--- config.mk ---
export PLATFORM = asap7
export DESIGN_NAME = instr_encoder_flat
export DESIGN_NICKNAME = d
export VERILOG_FILES = /design/src/rtl/instr_encoder_if.sv /design/src/rtl/instr_encoder.sv /design/src/flat_wrapper.sv
export SDC_FILE = /design/constraint.sdc
export NUM_CORES = 1
export LEC_CHECK = 0
export ABC_AREA = 0
export BUFFER_PORTS_ARGS = -buffer_cell BUFx2_ASAP7_75t_R
export CAP_MARGIN = 10
export CORE_MARGIN = 3
export CORE_UTILIZATION = 40
export CORNER = TC
export CTS_CLUSTER_DIAMETER = 25
export CTS_CLUSTER_SIZE = 16
export DETAILED_ROUTE_END_ITERATION = 8
export GPL_ROUTABILITY_DRIVEN = 1
export PLACE_DENSITY = 0.7
export SYNTH_ARGS = -nofsm -noshare
export SYNTH_HDL_FRONTEND = slang
export SYNTH_SLANG_ARGS = --single-unit
--- constraint.sdc ---
# times in ps, capacitances in fF
create_clock -name clk -period 595 [get_ports clk]
set_input_delay 29.75 -clock clk [delete_from_list [all_inputs] [get_ports clk]]
set_output_delay 29.75 -clock clk [all_outputs]
set_load 1 [all_outputs]
--- src/rtl/instr_encoder_if.sv ---
// Bundles the program-load handshake, encode-request fields and instruction-memory
// write port of instr_encoder.
interface instr_encoder_if;
  logic        start;
  logic [7:0]  base_addr;
  logic        req_valid;
  logic        req_ready;
  logic [1:0]  req_cls;
  logic [4:0]  req_code;
  logic [4:0]  req_rs;
  logic [4:0]  req_rt;
  logic [4:0]  req_rd;
  logic [15:0] req_imm;
  logic        req_last;
  logic        imem_we;
  logic [7:0]  imem_addr;
  logic [31:0] imem_wdata;
  logic        done;
  logic        err;
  logic [8:0]  count;

  modport master (
    output start, base_addr, req_valid, req_cls, req_code, req_rs, req_rt, req_rd,
           req_imm, req_last,
    input  req_ready, imem_we, imem_addr, imem_wdata, done, err, count
  );

  modport slave (
    input  start, base_addr, req_valid, req_cls, req_code, req_rs, req_rt, req_rd,
           req_imm, req_last,
    output req_ready, imem_we, imem_addr, imem_wdata, done, err, count
  );
endinterface

--- src/rtl/instr_encoder.sv ---
// Encodes ALU-control style requests into MIPS instruction words and writes them
// sequentially into instruction memory starting at a base address.
module instr_encoder (
  input  logic            clk,
  input  logic            reset,
  instr_encoder_if.slave  bus
);

  typedef enum logic [2:0] {
    StIdle,
    StAccept,
    StEncode,
    StWrite,
    StDone
  } state_e;

  state_e      r_state;
  state_e      w_state_next;

  logic [1:0]  r_cls;
  logic [4:0]  r_code;
  logic [4:0]  r_rs;
  logic [4:0]  r_rt;
  logic [4:0]  r_rd;
  logic [15:0] r_imm;
  logic        r_last;
  logic [7:0]  r_addr;
  logic [31:0] r_wdata;
  logic        r_err;
  logic        r_ovf;
  logic [8:0]  r_count;

  logic        w_legal;
  logic [5:0]  w_op;
  logic [5:0]  w_funct;
  logic [31:0] w_word;
  logic        w_write_ok;

  // Opcode / funct lookup on the latched request.
  always_comb begin
    w_legal = 1'b0;
    w_op    = 6'b000000;
    w_funct = 6'b000000;
    case (r_cls)
      2'b00: begin
        w_legal = 1'b1;
        case (r_code)
          5'b00010: w_funct = 6'b100001;
          5'b00110: w_funct = 6'b100011;
          5'b00000: w_funct = 6'b100100;
          5'b00001: w_funct = 6'b100101;
          5'b00111: w_funct = 6'b101010;
          5'b01010: w_funct = 6'b101011;
          5'b00011: w_funct = 6'b011010;
          5'b00100: w_funct = 6'b011000;
          5'b00101: w_funct = 6'b000100;
          5'b01000: w_funct = 6'b000110;
          5'b01001: w_funct = 6'b100110;
          5'b01011: w_funct = 6'b000111;
          5'b10010: w_funct = 6'b100000;
          5'b10011: w_funct = 6'b100010;
          default:  w_legal = 1'b0;
        endcase
      end
      2'b01: begin
        w_legal = 1'b1;
        case (r_code)
          5'b00010: w_op = 6'b001001;
          5'b00000: w_op = 6'b001100;
          5'b00001: w_op = 6'b001101;
          5'b00111: w_op = 6'b001010;
          5'b01010: w_op = 6'b001011;
          5'b01001: w_op = 6'b001110;
          5'b10010: w_op = 6'b001000;
          default:  w_legal = 1'b0;
        endcase
      end
      2'b10: begin
        w_legal = 1'b1;
        case (r_code)
          5'b00110: w_op = 6'b000100;
          5'b01101: w_op = 6'b000101;
          5'b01110: w_op = 6'b000001;
          5'b01111: w_op = 6'b000111;
          5'b10000: w_op = 6'b000110;
          5'b10001: w_op = 6'b010001;
          default:  w_legal = 1'b0;
        endcase
      end
      default: begin
        w_legal = 1'b1;
        case (r_code)
          5'b00000: w_op = 6'b100011;
          5'b00001: w_op = 6'b101011;
          default:  w_legal = 1'b0;
        endcase
      end
    endcase
  end

  always_comb begin
    if (r_cls == 2'b00) begin
      w_word = {6'b000000, r_rs, r_rt, r_rd, 5'b00000, w_funct};
    end else begin
      w_word = {w_op, r_rs, r_rt, r_imm};
    end
  end

  // After an address overflow, legal requests are still consumed but never written.
  assign w_write_ok = w_legal && !r_ovf;

  always_ff @(posedge clk or posedge reset) begin
    if (reset) begin
      r_state <= StIdle;
    end else begin
      r_state <= w_state_next;
    end
  end

  always_comb begin
    w_state_next = r_state;
    case (r_state)
      StIdle: begin
        if (bus.start) begin
          w_state_next = StAccept;
        end
      end
      StAccept: begin
        if (bus.req_valid) begin
          w_state_next = StEncode;
        end
      end
      StEncode: begin
        if (w_write_ok) begin
          w_state_next = StWrite;
        end else if (r_last) begin
          w_state_next = StDone;
        end else begin
          w_state_next = StAccept;
        end
      end
      StWrite: begin
        w_state_next = r_last ? StDone : StAccept;
      end
      StDone: begin
        w_state_next = StIdle;
      end
      default: begin
        w_state_next = StIdle;
      end
    endcase
  end

  always_comb begin
    bus.req_ready  = (r_state == StAccept);
    bus.imem_we    = (r_state == StWrite);
    bus.done       = (r_state == StDone);
    bus.imem_addr  = r_addr;
    bus.imem_wdata = r_wdata;
    bus.err        = r_err;
    bus.count      = r_count;
  end

  always_ff @(posedge clk or posedge reset) begin
    if (reset) begin
      r_cls   <= 2'b00;
      r_code  <= 5'b00000;
      r_rs    <= 5'b00000;
      r_rt    <= 5'b00000;
      r_rd    <= 5'b00000;
      r_imm   <= 16'h0000;
      r_last  <= 1'b0;
      r_addr  <= 8'h00;
      r_wdata <= 32'h0000_0000;
      r_err   <= 1'b0;
      r_ovf   <= 1'b0;
      r_count <= 9'd0;
    end else begin
      case (r_state)
        StIdle: begin
          if (bus.start) begin
            r_addr  <= bus.base_addr;
            r_count <= 9'd0;
            r_err   <= 1'b0;
            r_ovf   <= 1'b0;
          end
        end
        StAccept: begin
          if (bus.req_valid) begin
            r_cls  <= bus.req_cls;
            r_code <= bus.req_code;
            r_rs   <= bus.req_rs;
            r_rt   <= bus.req_rt;
            r_rd   <= bus.req_rd;
            r_imm  <= bus.req_imm;
            r_last <= bus.req_last;
          end
        end
        StEncode: begin
          if (!w_legal) begin
            r_err <= 1'b1;
          end else if (!r_ovf) begin
            r_wdata <= w_word;
          end
        end
        StWrite: begin
          r_count <= r_count + 9'd1;
          // The last address is written, then the load is flagged instead of wrapping.
          if (r_addr == 8'hFF) begin
            r_err <= 1'b1;
            r_ovf <= 1'b1;
          end else begin
            r_addr <= r_addr + 8'd1;
          end
        end
        default: begin
        end
      endcase
    end
  end

endmodule

--- src/flat_wrapper.sv ---
// flat-port wrapper written by rule: the top's interface ports become plain ports
module instr_encoder_flat 
  (clk, reset, bus_start, bus_base_addr, bus_req_valid, bus_req_cls, bus_req_code, bus_req_rs, bus_req_rt, bus_req_rd, bus_req_imm, bus_req_last, bus_req_ready, bus_imem_we, bus_imem_addr, bus_imem_wdata, bus_done, bus_err, bus_count);
  instr_encoder_if bus_i ();
  input  logic clk;
  input  logic reset;
  input wire logic [$bits(bus_i.start)-1:0] bus_start;
  input wire logic [$bits(bus_i.base_addr)-1:0] bus_base_addr;
  input wire logic [$bits(bus_i.req_valid)-1:0] bus_req_valid;
  input wire logic [$bits(bus_i.req_cls)-1:0] bus_req_cls;
  input wire logic [$bits(bus_i.req_code)-1:0] bus_req_code;
  input wire logic [$bits(bus_i.req_rs)-1:0] bus_req_rs;
  input wire logic [$bits(bus_i.req_rt)-1:0] bus_req_rt;
  input wire logic [$bits(bus_i.req_rd)-1:0] bus_req_rd;
  input wire logic [$bits(bus_i.req_imm)-1:0] bus_req_imm;
  input wire logic [$bits(bus_i.req_last)-1:0] bus_req_last;
  output wire logic [$bits(bus_i.req_ready)-1:0] bus_req_ready;
  output wire logic [$bits(bus_i.imem_we)-1:0] bus_imem_we;
  output wire logic [$bits(bus_i.imem_addr)-1:0] bus_imem_addr;
  output wire logic [$bits(bus_i.imem_wdata)-1:0] bus_imem_wdata;
  output wire logic [$bits(bus_i.done)-1:0] bus_done;
  output wire logic [$bits(bus_i.err)-1:0] bus_err;
  output wire logic [$bits(bus_i.count)-1:0] bus_count;
  assign bus_i.start = bus_start;
  assign bus_i.base_addr = bus_base_addr;
  assign bus_i.req_valid = bus_req_valid;
  assign bus_i.req_cls = bus_req_cls;
  assign bus_i.req_code = bus_req_code;
  assign bus_i.req_rs = bus_req_rs;
  assign bus_i.req_rt = bus_req_rt;
  assign bus_i.req_rd = bus_req_rd;
  assign bus_i.req_imm = bus_req_imm;
  assign bus_i.req_last = bus_req_last;
  assign bus_req_ready = bus_i.req_ready;
  assign bus_imem_we = bus_i.imem_we;
  assign bus_imem_addr = bus_i.imem_addr;
  assign bus_imem_wdata = bus_i.imem_wdata;
  assign bus_done = bus_i.done;
  assign bus_err = bus_i.err;
  assign bus_count = bus_i.count;
  instr_encoder u_core (.clk(clk), .reset(reset), .bus(bus_i));
endmodule
# Yosys cells after proc, flatten, opt, wreduce, memory -nomap -nowiden
# Index checks and enable logic that the tools add are counted.
dict set report classes {
  n_addsub 2
  n_eq_ne 30
  muxes 26
  bitwise 1
  reduce_logical 18
}
# cell count
set ops {}
lappend ops {{one-hot mux 6 bit (14 select lines)} 1}
lappend ops {{equality test 5 x 4 -> 1 bit (second input constant)} 7}
lappend ops {{2-to-1 mux 32 bit} 1}
lappend ops {{one-hot mux 5 bit (6 select lines)} 1}
lappend ops {{one-hot mux 4 bit (7 select lines)} 1}
lappend ops {{one-hot mux 6 bit (2 select lines)} 2}
lappend ops {{equality test 5 x 3 -> 1 bit (second input constant)} 4}
lappend ops {{equality test 5 bit (second input constant)} 4}
lappend ops {{one-hot mux 9 bit (2 select lines)} 1}
lappend ops {{2-to-1 mux 8 bit} 2}
lappend ops {{one-hot mux 8 bit (2 select lines)} 1}
lappend ops {{OR reduction 14 bit} 1}
lappend ops {{2-to-1 mux 3 bit} 4}
lappend ops {{one-hot mux 3 bit (4 select lines)} 1}
lappend ops {{equality test 5 x 2 -> 1 bit (second input constant)} 2}
lappend ops {{adder 9 x 1 -> 9 bit (second input constant)} 1}
lappend ops {{2-to-1 mux 9 bit} 1}
lappend ops {{AND reduction 3 bit} 3}
lappend ops {{adder 8 x 1 -> 8 bit (second input constant)} 1}
lappend ops {{equality test 8 bit (second input constant)} 1}
lappend ops {{!= test 2 bit (second input constant)} 4}
lappend ops {{2-to-1 mux 1 bit} 7}
lappend ops {{OR reduction 7 bit} 1}
lappend ops {{equality test 3 x 2 -> 1 bit (second input constant)} 2}
lappend ops {{20 further kinds} 23}
dict set report totals {
  reg_bits 93
  wordCells 90
}

# Longest topological paths before layout
# Gate-level depths: netlist (run 1).
dict set report depth {
  ltp_word 7
  ltp_mapped 9
}

# Worst setup path after synthesis (run 1)
# Ideal clock, no wire load.
dict set report synth_timing {
  path_kind {reg2reg}
  from {register u_core.r_addr[1] (netlist: u_core.bus.imem_addr[1])}
  to {register u_core.r_addr[0] (netlist: u_core.bus.imem_addr[0])}
  arrival_ps 325.2
  required_time_ps 586.5
  slack_ps 261.3
  path_stages_with_launch 8
  path_buffers 1
  period_less_slack_ps 333.7
  path_cell_list {DFFASRHQNx1 > OR4x2 > OR3x2 > OR4x1 > AND2x4 > BUFx12f > OA211x2 > AO21x2}
}
dict set report synth_between {
  elab_chain_cells 3
}
# item line_no
set synth_lines {}
lappend synth_lines {{start, declared} instr_encoder.sv:27} ;# logic [7:0] r_addr;
lappend synth_lines {{start signal, assigned} instr_encoder.sv:182} ;# r_addr <= bus.base_addr;
lappend synth_lines {{start signal, assigned} instr_encoder.sv:213} ;# r_addr <= r_addr + 8'd1;
lappend synth_lines {{equality test 8 bit} instr_encoder.sv:209} ;# if (r_addr == 8'hFF) begin
lappend synth_lines {{!= test 2 bit (no source line)} --}
lappend synth_lines {{AND reduction 3 bit (no source line)} --}
# No other way between the ends.
# A chain may end at the register's enable or synchronous reset.

# Worst setup path in the final report (run 1)
dict set report layout_timing {
  from {register u_core.r_code[3]}
  to {register u_core.r_wdata[31] (netlist: u_core.bus.imem_wdata[31])}
}
dict set report layout_between {
  elab_chain_cells 5
  elab_cells_between_ends 32
  classes_between {eq/ne: 18; mux: 8; reduce/logical: 6}
}
# item line_no
set layout_lines {}
lappend layout_lines {{start, declared} instr_encoder.sv:21} ;# logic [4:0] r_code;
lappend layout_lines {{start signal, assigned} instr_encoder.sv:191} ;# r_code <= bus.req_code;
lappend layout_lines {{equality test 5 x 2 -> 1 bit, or another cell as far along} instr_encoder.sv:47} ;# case (r_code)
lappend layout_lines {{OR reduction 14 bit (no source line), or another cell as far along} --}
lappend layout_lines {{2-to-1 mux 1 bit (on tied branches)} --}
lappend layout_lines {{one-hot mux 1 bit (3 select lines)} instr_encoder.sv:44} ;# case (r_cls)
lappend layout_lines {{AND reduction 3 bit (no source line)} --}
lappend layout_lines {{end signal, assigned} instr_encoder.sv:203} ;# r_wdata <= w_word;
lappend layout_lines {{end, declared} instr_encoder.sv:28} ;# logic [31:0] r_wdata;
# Parallel ways exist; a longest one is shown, timed or not.

==> summary.txt, run 1 <==
Outcome
  – Status: completed

Critical path
  – Worst-path cell chain: NOR2x1 -> OA21x2 -> OR3x1 -> AO21x1 -> OAI21x1 -> BUFx3 -> AO32x1
  – CP required: 642 ps
  – CP max stage delay: 116 ps
  – Crit path arrival time: 476 ps
  – Crit end category: flip-flop
  – Critical-path cell with the highest stage delay: DFFASRHQNx1
  – Setup CP Type: reg2reg
  – Setup crit start kind: flip-flop
  – CP Max Fanout: 21

Placement
  – IO buf count: 103
  – Placed Instance Area: 85.7 sq um
  – Final GP Congestion: 0.558
  – Hpwl dp: 1.35 mm

Worst hold path
  – Type of the tightest min-delay check: in2async

Job
  – Max cap viols: 0

Yosys
  – Yosys cell types: 32
  – Top post-synthesis cells by area: DFFASRHQNx1 (48%), AO21x1 (6.3%), OA21x2 (6.2%)
  – Synth Cell Area: 73.8 sq um
  – Yosys Warn Count: 1
  – Post-synth top area cell: DFFASRHQNx1
  – Yosys reg bits: 93
  – Share of the synthesized area in the top cell type: 47.8%
  – Seq/Total Area, Yosys: 47.8%
  – Post-Syn Instances: 526
  – Syn Area/Cell: 0.140 sq um

Timing
  – Hold Fails Final Rpt: 0
  – Final setup viols: 0
  – Final min period: 429 ps
  – Fmax: 2330 MHz
  – RSZ-0062 raised after global routing: false
  – Worst-Margin Slew: 185 ps
  – Period Utilization, post-route: 72.0%
  – Skew final: 4.98 ps
  – Total negative slack: 0 ps
  – WHS: 3.30 ps
  – Final Max Slew Viols: 0
  – Max-slew headroom: 42.2%

Global routing
  – Grt total ovfl: 0
  – First-pass GRT wire length: 2.81 mm
  – Largest net degree at the start of global routing: 62
  – Vias in the first global route: 5328
  – Gr usage total: 5.61%

Clock tree
  – CTS clk-pin slew, worst paths: 29 ps
  – # H-tree levels: 3
  – # clock sinks: 93
  – Clock root buffer: BUFx4
  – Longest Clk Path Bufs: 2
  – CTS tree: built
  – Total CTS buffers: 9
  – Clock Latency Late Sink: 66 ps
  – Post-CTS setup buffer count: 0

Die
  – Effective utilization at floorplan: 41.2%
  – Die Y: 19.6 um
  – Core outline area: 179 sq um
  – Die area: 384 sq um
  – Die width: 19.6 um
  – Row cnt: 49
  – # IOs: 104

Drt
  – Antenna Nets Post-Route: 0
  – Routed via count: 5851
  – Routed WL: 1.81 mm
  – Post-DR vias/cell: 6.61
  – Residual DRC: 0
  – DRT Pass-1 Iters: 2
  – Drt wl/cell: 2.05 um
  – DR iter-0 viols: 203

Finish
  – Layout area overhead: 26.8%
  – Design Area, Final: 93.6 sq um
  – Antenna diode count: 0
  – Fillers: 950
  – Share of cells above drive strength 1: 37.2%
  – NumNets Final: 833

Power
  – PnR Total Power: 0.950 mW
  – Leak Pwr: 63.3 nW
  – Power Dens Cells: 10200 mW/mm^2
  – Peak supply drop: 2.19 mV
## worst paths after layout
kind | depth (start not counted) | slack [ps] | startpoint | end
hold reg to reg | 1 | 56 | u_core.bus.imem_wdata[21] | u_core.bus.imem_wdata[21]
hold / removal | 2 | 3 | reset | u_core.bus.imem_wdata[21]
setup reg to reg | 7 | 166 | u_core.r_code[3] | u_core.bus.imem_wdata[31]
max in group asynchronous | 3 | 459 | reset | u_core.r_imm[13]
setup / recovery | 7 | 166 | u_core.r_code[3] | u_core.bus.imem_wdata[31]
min in group clk | 3 | 6 | bus_base_addr[1] | u_core.bus.imem_addr[1]
## layer usage
layer	global-route usage, %	routed length, um	vias up
M2	11.6	654	3249
M4	3.23	239	70
M3	10.6	831	313
M1	-	-	2219
M5	2.09	87	0
M7	0	0	-
M6	0	0	0
## layout make-up
cell class              instances  area (sq um)  area share [%]
repair buffers                192          14.1            15.0
inverters                      83          3.66            3.91
clock inverters                 4         0.350           0.374
multi-input cells             310          31.8            34.0
clock buffers                  12          1.47            1.57
tie cells                      93          4.07            4.35
well taps                      98          2.86            3.05
flip-flops and latches         93          35.3            37.7
## cells in the final DEF, fill, tap and decap left out, drive strengths merged
cell type    n
BUF        204
DFFASRHQN   93
TIEHI       93
INV         87
AO21        54
NAND2       45
OA21        45
AND3        26
AOI22       19
OA211       16
OAI21       14
AO32        13
AND2        13
AO22        12
OR4         10
NOR2         9
AND4         7
OR3          7
AOI21        6
OR2          4
AO221        3
AND5         3
XOR2         1
NAND3        1
AO31         1
AOI211       1
## sequential cells by signal, summed over array words and instances, names as in the netlist, 3 cells and up
| signal | count |
|---|---|
| u_core.r_state | 3 |
| u_core.bus.imem_wdata | 32 |
| u_core.bus.count | 9 |
| u_core.r_rd | 5 |
| u_core.r_imm | 16 |
| u_core.r_code | 5 |
| u_core.r_rt | 5 |
| u_core.bus.imem_addr | 8 |
| u_core.r_rs | 5 |
## cells in the mapped netlist (all sizes together)
| cell type | instances |
|---|---|
| OR3 | 7 |
| AO221 | 3 |
| AO22 | 12 |
| OR4 | 10 |
| AO32 | 13 |
| DFFASRHQN | 93 |
| AND5 | 3 |
| AOI22 | 19 |
| AND2 | 13 |
| AOI211 | 1 |
| INV | 83 |
| OA211 | 16 |
| AOI21 | 6 |
| AO31 | 1 |
| OAI21 | 14 |
| NAND2 | 45 |
| TIEHI | 1 |
| AND3 | 26 |
| AND4 | 7 |
| NOR2 | 9 |
| NAND3 | 1 |
| AO21 | 54 |
| OR2 | 4 |
| XOR2 | 1 |
| OA21 | 45 |
| BUF | 39 |
## report_power, final
group	internal (mW)	total, mW	switching, mW
logic	0.229	0.467	0.238
clock network	0.0489	0.113	0.0638
registers	0.288	0.371	0.0832
total	0.566	0.950	0.385
## worst max-delay path: cells and delay by family, from the launching register on
family | cells | cell delay (ps)
compound gates | 4 | 149
buf+inv | 1 | 63
simple gates | 2 | 72
flops | 1 | 116
## per-stage QoR
step | instances | util [%] | setup WS (ps)
final | 885 | 52.2 | 166
after global routing | 885 | 52.2 | 155
after CTS | 884 | 52.2 | 170
after detailed placement | 786 | 47.8 | 172
after global placement | 786 | 47.8 | 182
after floorplan | 618 | - | 261
## kinds of logic after synthesis
kind of cell	count (synthesis)	share of synthesized area, %
other	1	0.0593
DFF	93	47.8
xor gates and xnor gates	1	0.217
and+or+nand+nor	125	15.5
buffers and inverters	122	9.05
AOI/OAI and AO/OA	184	27.4
## what timing repair did
action                    CTS  global route
hold buffers               82             1
hold endpoints to repair   44             1
gates resized for setup     0             0
Power figures use the tool's default switching activity.
==> run 2: changes to the inputs <==
--- a/config.mk
+++ b/config.mk
@@ -5,7 +5,7 @@
 export SDC_FILE = /design/constraint.sdc
 export NUM_CORES = 1
 export LEC_CHECK = 0
-export ABC_AREA = 0
+export ABC_AREA = 1
 export BUFFER_PORTS_ARGS = -buffer_cell BUFx2_ASAP7_75t_R
 export CAP_MARGIN = 10
 export CORE_MARGIN = 3
@@ -15,7 +15,7 @@
 export CTS_CLUSTER_SIZE = 16
 export DETAILED_ROUTE_END_ITERATION = 8
 export GPL_ROUTABILITY_DRIVEN = 1
-export PLACE_DENSITY = 0.7
+export PLACE_DENSITY = 0.72
 export SYNTH_ARGS = -nofsm -noshare
 export SYNTH_HDL_FRONTEND = slang
 export SYNTH_SLANG_ARGS = --single-unit
==> constraint.sdc (replaced) <==
# times in ps, capacitances in fF
create_clock -name clk -period 350 [get_ports clk]
set_input_delay 17.5 -clock clk [delete_from_list [all_inputs] [get_ports clk]]
set_output_delay 17.5 -clock clk [all_outputs]
set_load 1 [all_outputs]
==> run 2 against run 1 <==
Combinational power is 120% higher. Power is 87% higher. Critical path type unchanged. Non-clock buffer count is 46 higher. Cell count is 8.2% higher. Design area is 6.4% higher. Highest routed layer unchanged. Utilization is 2.9 points higher.
==> summary.txt, run 2 <==
Outcome
  – Status: completed

Power
  – Internal power: 1.02 mW
  – Leak Pwr: 70.5 nW
  – Flop pwr share: 32.5%
  – Power Dens Cells: 17900 mW/mm^2
  – Logic pwr share: 57.5%
  – P_sw: 0.753 mW
  – Switching share of power: 42.3%
  – Clock power share: 10.0%
  – Peak supply drop: 4.07 mV

Critical path
  – Crit path arrival time: 384 ps
  – Critical R2R Capture: u_core.bus.imem_wdata[2]
  – Reg2Reg Setup Slack: 13 ps
  – WP depth: 11
  – R2R cell count: 11
  – CP max stage delay: 60 ps
  – Buf/Inv on CP: 5
  – Setup crit end: u_core.bus.imem_wdata[2]
  – Crit path max-delay family: buffers and inverters
  – CP required: 396 ps
  – Worst-path cell chain: BUFx3 -> INVx2 -> NAND3x1 -> INVx1 -> NAND2x1 -> AO21x1 -> NAND3x1 -> OAI21x1 -> BUFx6f -> BUFx4f -> OAI21x1
  – Setup CP Type: reg2reg
  – R2r startpoint: u_core.r_code[1]
  – Critical path startpoint: u_core.r_code[1]
  – Critical-path cell with the highest stage delay: DFFASRHQNx1
  – CP Max Fanout: 13
  – Setup crit start kind: flip-flop
  – Crit end category: flip-flop

Timing
  – Period Utilization, post-route: 96.4%
  – Max-slew headroom: 40.5%
  – WHS: 1.56 ps
  – Final setup viols: 0
  – Worst-Margin Slew: 190 ps
  – Hold Fails Final Rpt: 0
  – Skew final: 4.17 ps
  – Final min period: 337 ps
  – Fmax: 2960 MHz
  – Final Max Slew Viols: 0
  – Final WS setup: 12.6 ps

Yosys
  – Yosys Warn Count: 1
  – Post-synth top area cell: DFFASRHQNx1
  – Top post-synthesis cells by area: DFFASRHQNx1 (47%), NAND2x1 (11%), OA21x2 (6.5%)
  – Synth Flop Type: DFFASRHQNx1
  – Share of the synthesized area in the top cell type: 46.9%
  – Yosys cell types: 32
  – Syn Area/Cell: 0.139 sq um
  – Fraction of registers with async set/reset: 100%
  – Count leader, synth: DFFASRHQNx1
  – Commonest cells in the netlist: DFFASRHQNx1 (93), NAND2x1 (92), INVx1 (82)
  – Post-Syn Instances: 541
  – Synth Cell Area: 75.2 sq um
  – Yosys reg bits: 93
  – Seq/Total Area, Yosys: 46.9%

Global routing
  – Grt M3 use: 10.1%
  – Busiest grt layer: M2
  – First-pass GRT wire length: 2.71 mm
  – Vias in the first global route: 5392
  – Gr usage total: 5.43%
  – Grt total ovfl: 0
  – Largest net degree at the start of global routing: 70
  – M4 Use GR: 3.44%
  – M2 GRT Util: 11.2%

Clock tree
  – CTS tree: built
  – Clock root buffer: BUFx4
  – Clock Latency Late Sink: 65 ps
  – CTS clk-pin slew, worst paths: 27 ps
  – Total CTS buffers: 9
  – # clock sinks: 93
  – # H-tree levels: 3
  – Longest Clk Path Bufs: 2

Drt
  – DRT Pass-1 Iters: 3
  – Antenna Nets Post-Route: 0
  – M4 Wirelength: 250 um
  – WL M3: 828 um
  – Routed WL: 1.80 mm
  – Drt wl/cell: 1.88 um
  – Residual DRC: 0
  – DR iter-0 viols: 120
  – DRT M2 WL: 641 um
  – Post-DR vias/cell: 6.01
  – Routed via count: 5754

Die
  – Row cnt: 49
  – Core outline area: 181 sq um
  – Effective utilization at floorplan: 41.6%
  – Die Y: 19.7 um
  – # IOs: 104
  – Die area: 388 sq um
  – Die width: 19.7 um

Finish
  – Fillers: 936
  – Sequential cell area: 35.3 sq um
  – NumNets Final: 908
  – Antenna diode count: 0
  – Largest register FFs: 32
  – Commonest cells after routing, fill and taps aside: BUFx2 (211), DFFASRHQNx1 (93), TIEHIx1 (93), NAND2x1 (92), INVx1 (81)
  – Final core occ: 55.1%
  – Layout area overhead: 32.5%
  – Commonest non-fill, non-tap cell in the layout: BUFx2
  – Design Area, Final: 99.6 sq um
  – Final Non-Filler Cells: 958
  – Footprint of the multi-input gates: 33.4 sq um
  – Share of cells above drive strength 1: 38.7%

Placement
  – Final GP Congestion: 0.523
  – Hpwl dp: 1.33 mm
  – Inst Count DP: 830
  – Worst slack, placed: 1.55 ps
  – Placed Instance Area: 89.3 sq um
  – IO buf count: 103

Worst hold path
  – Type of the tightest min-delay check: in2async

Job
  – Max cap viols: 0
-- run 2: logic make-up (layout without fill, tap and decap cells) --
family / after synthesis / count (layout) / synth area share [%]
other cells: 1 / 93 / 0.0582
xor+xnor: 5 / 5 / 1.07
flops: 93 / 93 / 46.9
simple gates: 186 / 186 / 23.0
compound gates: 143 / 143 / 20.4
buf+inv: 113 / 340 / 8.61
-- run 2: worst min path at each step --
stage	startpoint	to
finish	reset	u_core.bus.imem_wdata[13]
global placement	bus_req_rs[2]	u_core.r_rs[2]
floorplan	bus_req_imm[0]	u_core.r_imm[0]
detailed placement	bus_req_rt[4]	u_core.r_rt[4]
global route	bus_req_imm[9]	u_core.r_imm[9]
CTS	bus_base_addr[1]	u_core.bus.imem_addr[1]
-- run 2: final cells by class --
| type | count | share of cell area [%] |
|---|---|---|
| Clock buffer | 11 | 1.30 |
| Clock inverter | 3 | 0.249 |
| Inverter | 88 | 4.00 |
| Multi-Input combinational cell | 334 | 33.6 |
| Sequential cell | 93 | 35.4 |
| Tap cell | 98 | 2.87 |
| Tie cell | 93 | 4.08 |
| Timing Repair Buffer | 238 | 18.5 |
-- run 2: routing by layer --
metal  up-vias  share of wire [%]
M7           -                  0
M4          62                 14
M3         293                 46
M2        3146                 36
M5           0                4.5
M6           0                  0
M1        2253                  -
-- run 2: power by group through the flow --
stage / Combinational [mW] / Clock (mW) / Sequential (mW)
after floorplan: 0.810 / 0 / 0.581
after global placement: 0.969 / 0 / 0.586
after detailed placement: 0.985 / 0 / 0.588
after CTS: 1.01 / 0.178 / 0.578
after global routing: 1.08 / 0.189 / 0.586
final: 1.02 / 0.178 / 0.578
-- run 2: worst min-delay path, stage by stage --
cell   delay [ps]
BUFx2          15
BUFx2          19
INVx3          49
-- run 2: metrics by stage --
step / power, mW / setup TNS [ps]
2_1_floorplan: 1.39 / 0
3_3_place_gp: 1.55 / 0
3_5_place_dp: 1.57 / 0
4_1_cts: 1.77 / 0
5_1_grt: 1.86 / -1.11
6_report: 1.78 / 0
-- run 2: repair_timing --
| item | CTS | global route |
|---|---|---|
| setup endpoints to repair | 0 | 29 |
| resized for setup | 0 | 11 |
| hold buffers | 97 | 11 |
| hold endpoints to repair | 103 | 11 |
| setup buffers | 0 | 2 |
==> run 3: changes to the inputs <==
--- a/config.mk
+++ b/config.mk
@@ -16,6 +16,7 @@
 export DETAILED_ROUTE_END_ITERATION = 8
 export GPL_ROUTABILITY_DRIVEN = 1
 export PLACE_DENSITY = 0.72
+export SETUP_SLACK_MARGIN = 20.0
 export SYNTH_ARGS = -nofsm -noshare
 export SYNTH_HDL_FRONTEND = slang
 export SYNTH_SLANG_ARGS = --single-unit
==> run 3 against run 2 <==
Die area unchanged. Register-to-register slack better by 4 ps. Critical endpoint is now u_core.bus.imem_wdata[16]. Power up 8.4%. Cell count up 5.5%. Non-clock buffer count grew 51. Clock skew rose by 0.62 ps. Flip-flop and latch count did not move. Sequential share of layout area down 2.3 points. Utilization up 3.8 points. Hold slack improved by 3.2 ps.
==> summary.txt, run 3 (synthesized netlist as in run 2, its figures left out) <==
Critical path
  – Crit path max-delay family: buffers and inverters
  – Crit path arrival time: 382 ps
  – Setup CP Type: reg2reg
  – Buf/Inv on CP: 5
  – Worst-path cell chain: INVx3 -> NOR2x2 -> INVx2 -> NOR2x1 -> NOR2x1 -> NAND2x1 -> OAI21x1 -> NAND2x1 -> OAI21x1 -> BUFx6f -> BUFx12f -> BUFx6f -> OAI21x1
  – CP Max Fanout: 5
  – Reg2Reg Setup Slack: 17 ps
  – Critical Path Most Common Cell: OAI21x1
  – Critical-path cell with the highest stage delay: DFFASRHQNx1
  – CP max stage delay: 82 ps
  – Crit end category: flip-flop
  – Setup crit start kind: flip-flop
  – CP required: 399 ps

Timing
  – Final min period: 333 ps
  – Max-slew headroom: 51.0%
  – Hold Fails Final Rpt: 0
  – Fmax: 3000 MHz
  – Final setup viols: 0
  – Skew final: 4.79 ps
  – Period Utilization, post-route: 95.1%
  – Final WS setup: 17.0 ps
  – Final Max Slew Viols: 0
  – RSZ-0062 raised after global routing: true
  – Worst-Margin Slew: 157 ps
  – Total negative slack: 0 ps

Global routing
  – Gr usage total: 5.67%
  – First-pass GRT wire length: 2.85 mm
  – Grt total ovfl: 0
  – Largest net degree at the start of global routing: 63
  – Vias in the first global route: 5603

Clock tree
  – CTS clk-pin slew, worst paths: 30 ps
  – Clock root buffer: BUFx4
  – CTS tree: built
  – # H-tree levels: 3
  – Longest Clk Path Bufs: 2
  – Clock Latency Late Sink: 67 ps
  – # clock sinks: 93
  – Total CTS buffers: 9

Job
  – Max cap viols: 0

Die
  – Row cnt: 49
  – Die area: 388 sq um
  – Die Y: 19.7 um
  – Effective utilization at floorplan: 41.6%
  – Die width: 19.7 um
  – # IOs: 104
  – Core outline area: 181 sq um

Finish
  – Share of cells above drive strength 1: 44.8%
  – Commonest non-fill, non-tap cell in the layout: BUFx2
  – Largest register FFs: 32
  – Antenna diode count: 0
  – Layout area overhead: 41.6%
  – Design Area, Final: 106 sq um
  – Commonest cells after routing, fill and taps aside: BUFx2 (238), DFFASRHQNx1 (93), TIEHIx1 (93), INVx1 (80), NAND2x1 (73)
  – Final core occ: 58.9%
  – NumNets Final: 959
  – Fillers: 922

Drt
  – Antenna Nets Post-Route: 0
  – Drt wl/cell: 1.87 um
  – DRT Pass-1 Iters: 4
  – DR iter-0 viols: 151
  – Post-DR vias/cell: 5.97
  – Residual DRC: 0
  – Routed via count: 6039
  – Routed WL: 1.89 mm

Power
  – PnR Total Power: 1.93 mW
  – Peak supply drop: 4.37 mV
  – Leak Pwr: 82.3 nW
  – Power Dens Cells: 18100 mW/mm^2

Outcome
  – Status: completed

Placement
  – IO buf count: 103
  – Hpwl dp: 1.33 mm
  – Placed Instance Area: 89.7 sq um
  – Final GP Congestion: 0.517
  – Worst slack, placed: 13.7 ps

Worst hold path
  – Type of the tightest min-delay check: in2reg
-- run 3: path summary, 6_finish.rpt --
check,depth (start not counted),from,endpoint
max,13,u_core.r_code[3],u_core.bus.imem_wdata[16]
min,5,bus_base_addr[2],u_core.bus.imem_addr[2]
max reg2reg,13,u_core.r_code[3],u_core.bus.imem_wdata[16]
min reg2reg,1,u_core.r_rt[3],u_core.bus.imem_wdata[19]
max in group asynchronous,6,reset,u_core.r_imm[3]
min in group asynchronous,5,reset,u_core.bus.err
-- run 3: layout make-up --
cell class / count / area, sq um / area share, %
tie: 93 / 4.07 / 3.82
sequential: 93 / 35.3 / 33.1
timing repair buffer: 289 / 23.9 / 22.4
clock buffer: 11 / 1.06 / 1.00
inverter: 88 / 4.01 / 3.77
clock inverter: 5 / 0.437 / 0.411
multi-input combinational: 334 / 34.9 / 32.8
tap: 98 / 2.86 / 2.68
-- run 3: metal layers --
| layer | vias to the layer above | track usage, % | wire length [um] |
|---|---|---|---|
| M7 | - | 0 | 0 |
| M3 | 343 | 10.9 | 890 |
| M4 | 67 | 3.16 | 261 |
| M6 | 0 | 0 | 0 |
| M1 | 2356 | - | - |
| M5 | 0 | 1.93 | 81 |
| M2 | 3273 | 11.7 | 654 |
-- run 3: per-stage QoR --
step           hold WS [ps]  instances
3_3_place_gp           42.3        833
6_report               4.79       1011
5_1_grt               0.510       1011
4_1_cts              0.0120        980
2_1_floorplan          28.2        633
3_5_place_dp           43.0        833
-- run 3: power breakdown --
group / total [mW] / internal (mW) / switching, mW
combinational: 1.18 / 0.564 / 0.612
clock: 0.171 / 0.0592 / 0.112
sequential: 0.579 / 0.492 / 0.0873
total: 1.93 / 1.12 / 0.811
-- run 3: tightest hold or removal path: cells and delay by family --
kind                   cells  cell delay [ps]
AOI/OAI and AO/OA          2               28
and+or+nand+nor            1               11
buffers and inverters      2               32
-- run 3: repair_timing --
item / 4_1_cts / 5_1_grt
gates resized for setup: 8 / 48
endpoints found under the setup margin: 30 / 39
setup buffers: 14 / 9
pin swaps: 7 / 12
cloned: 2 / 4
hold endpoints to repair: 82 / 18
hold buffers: 115 / 18
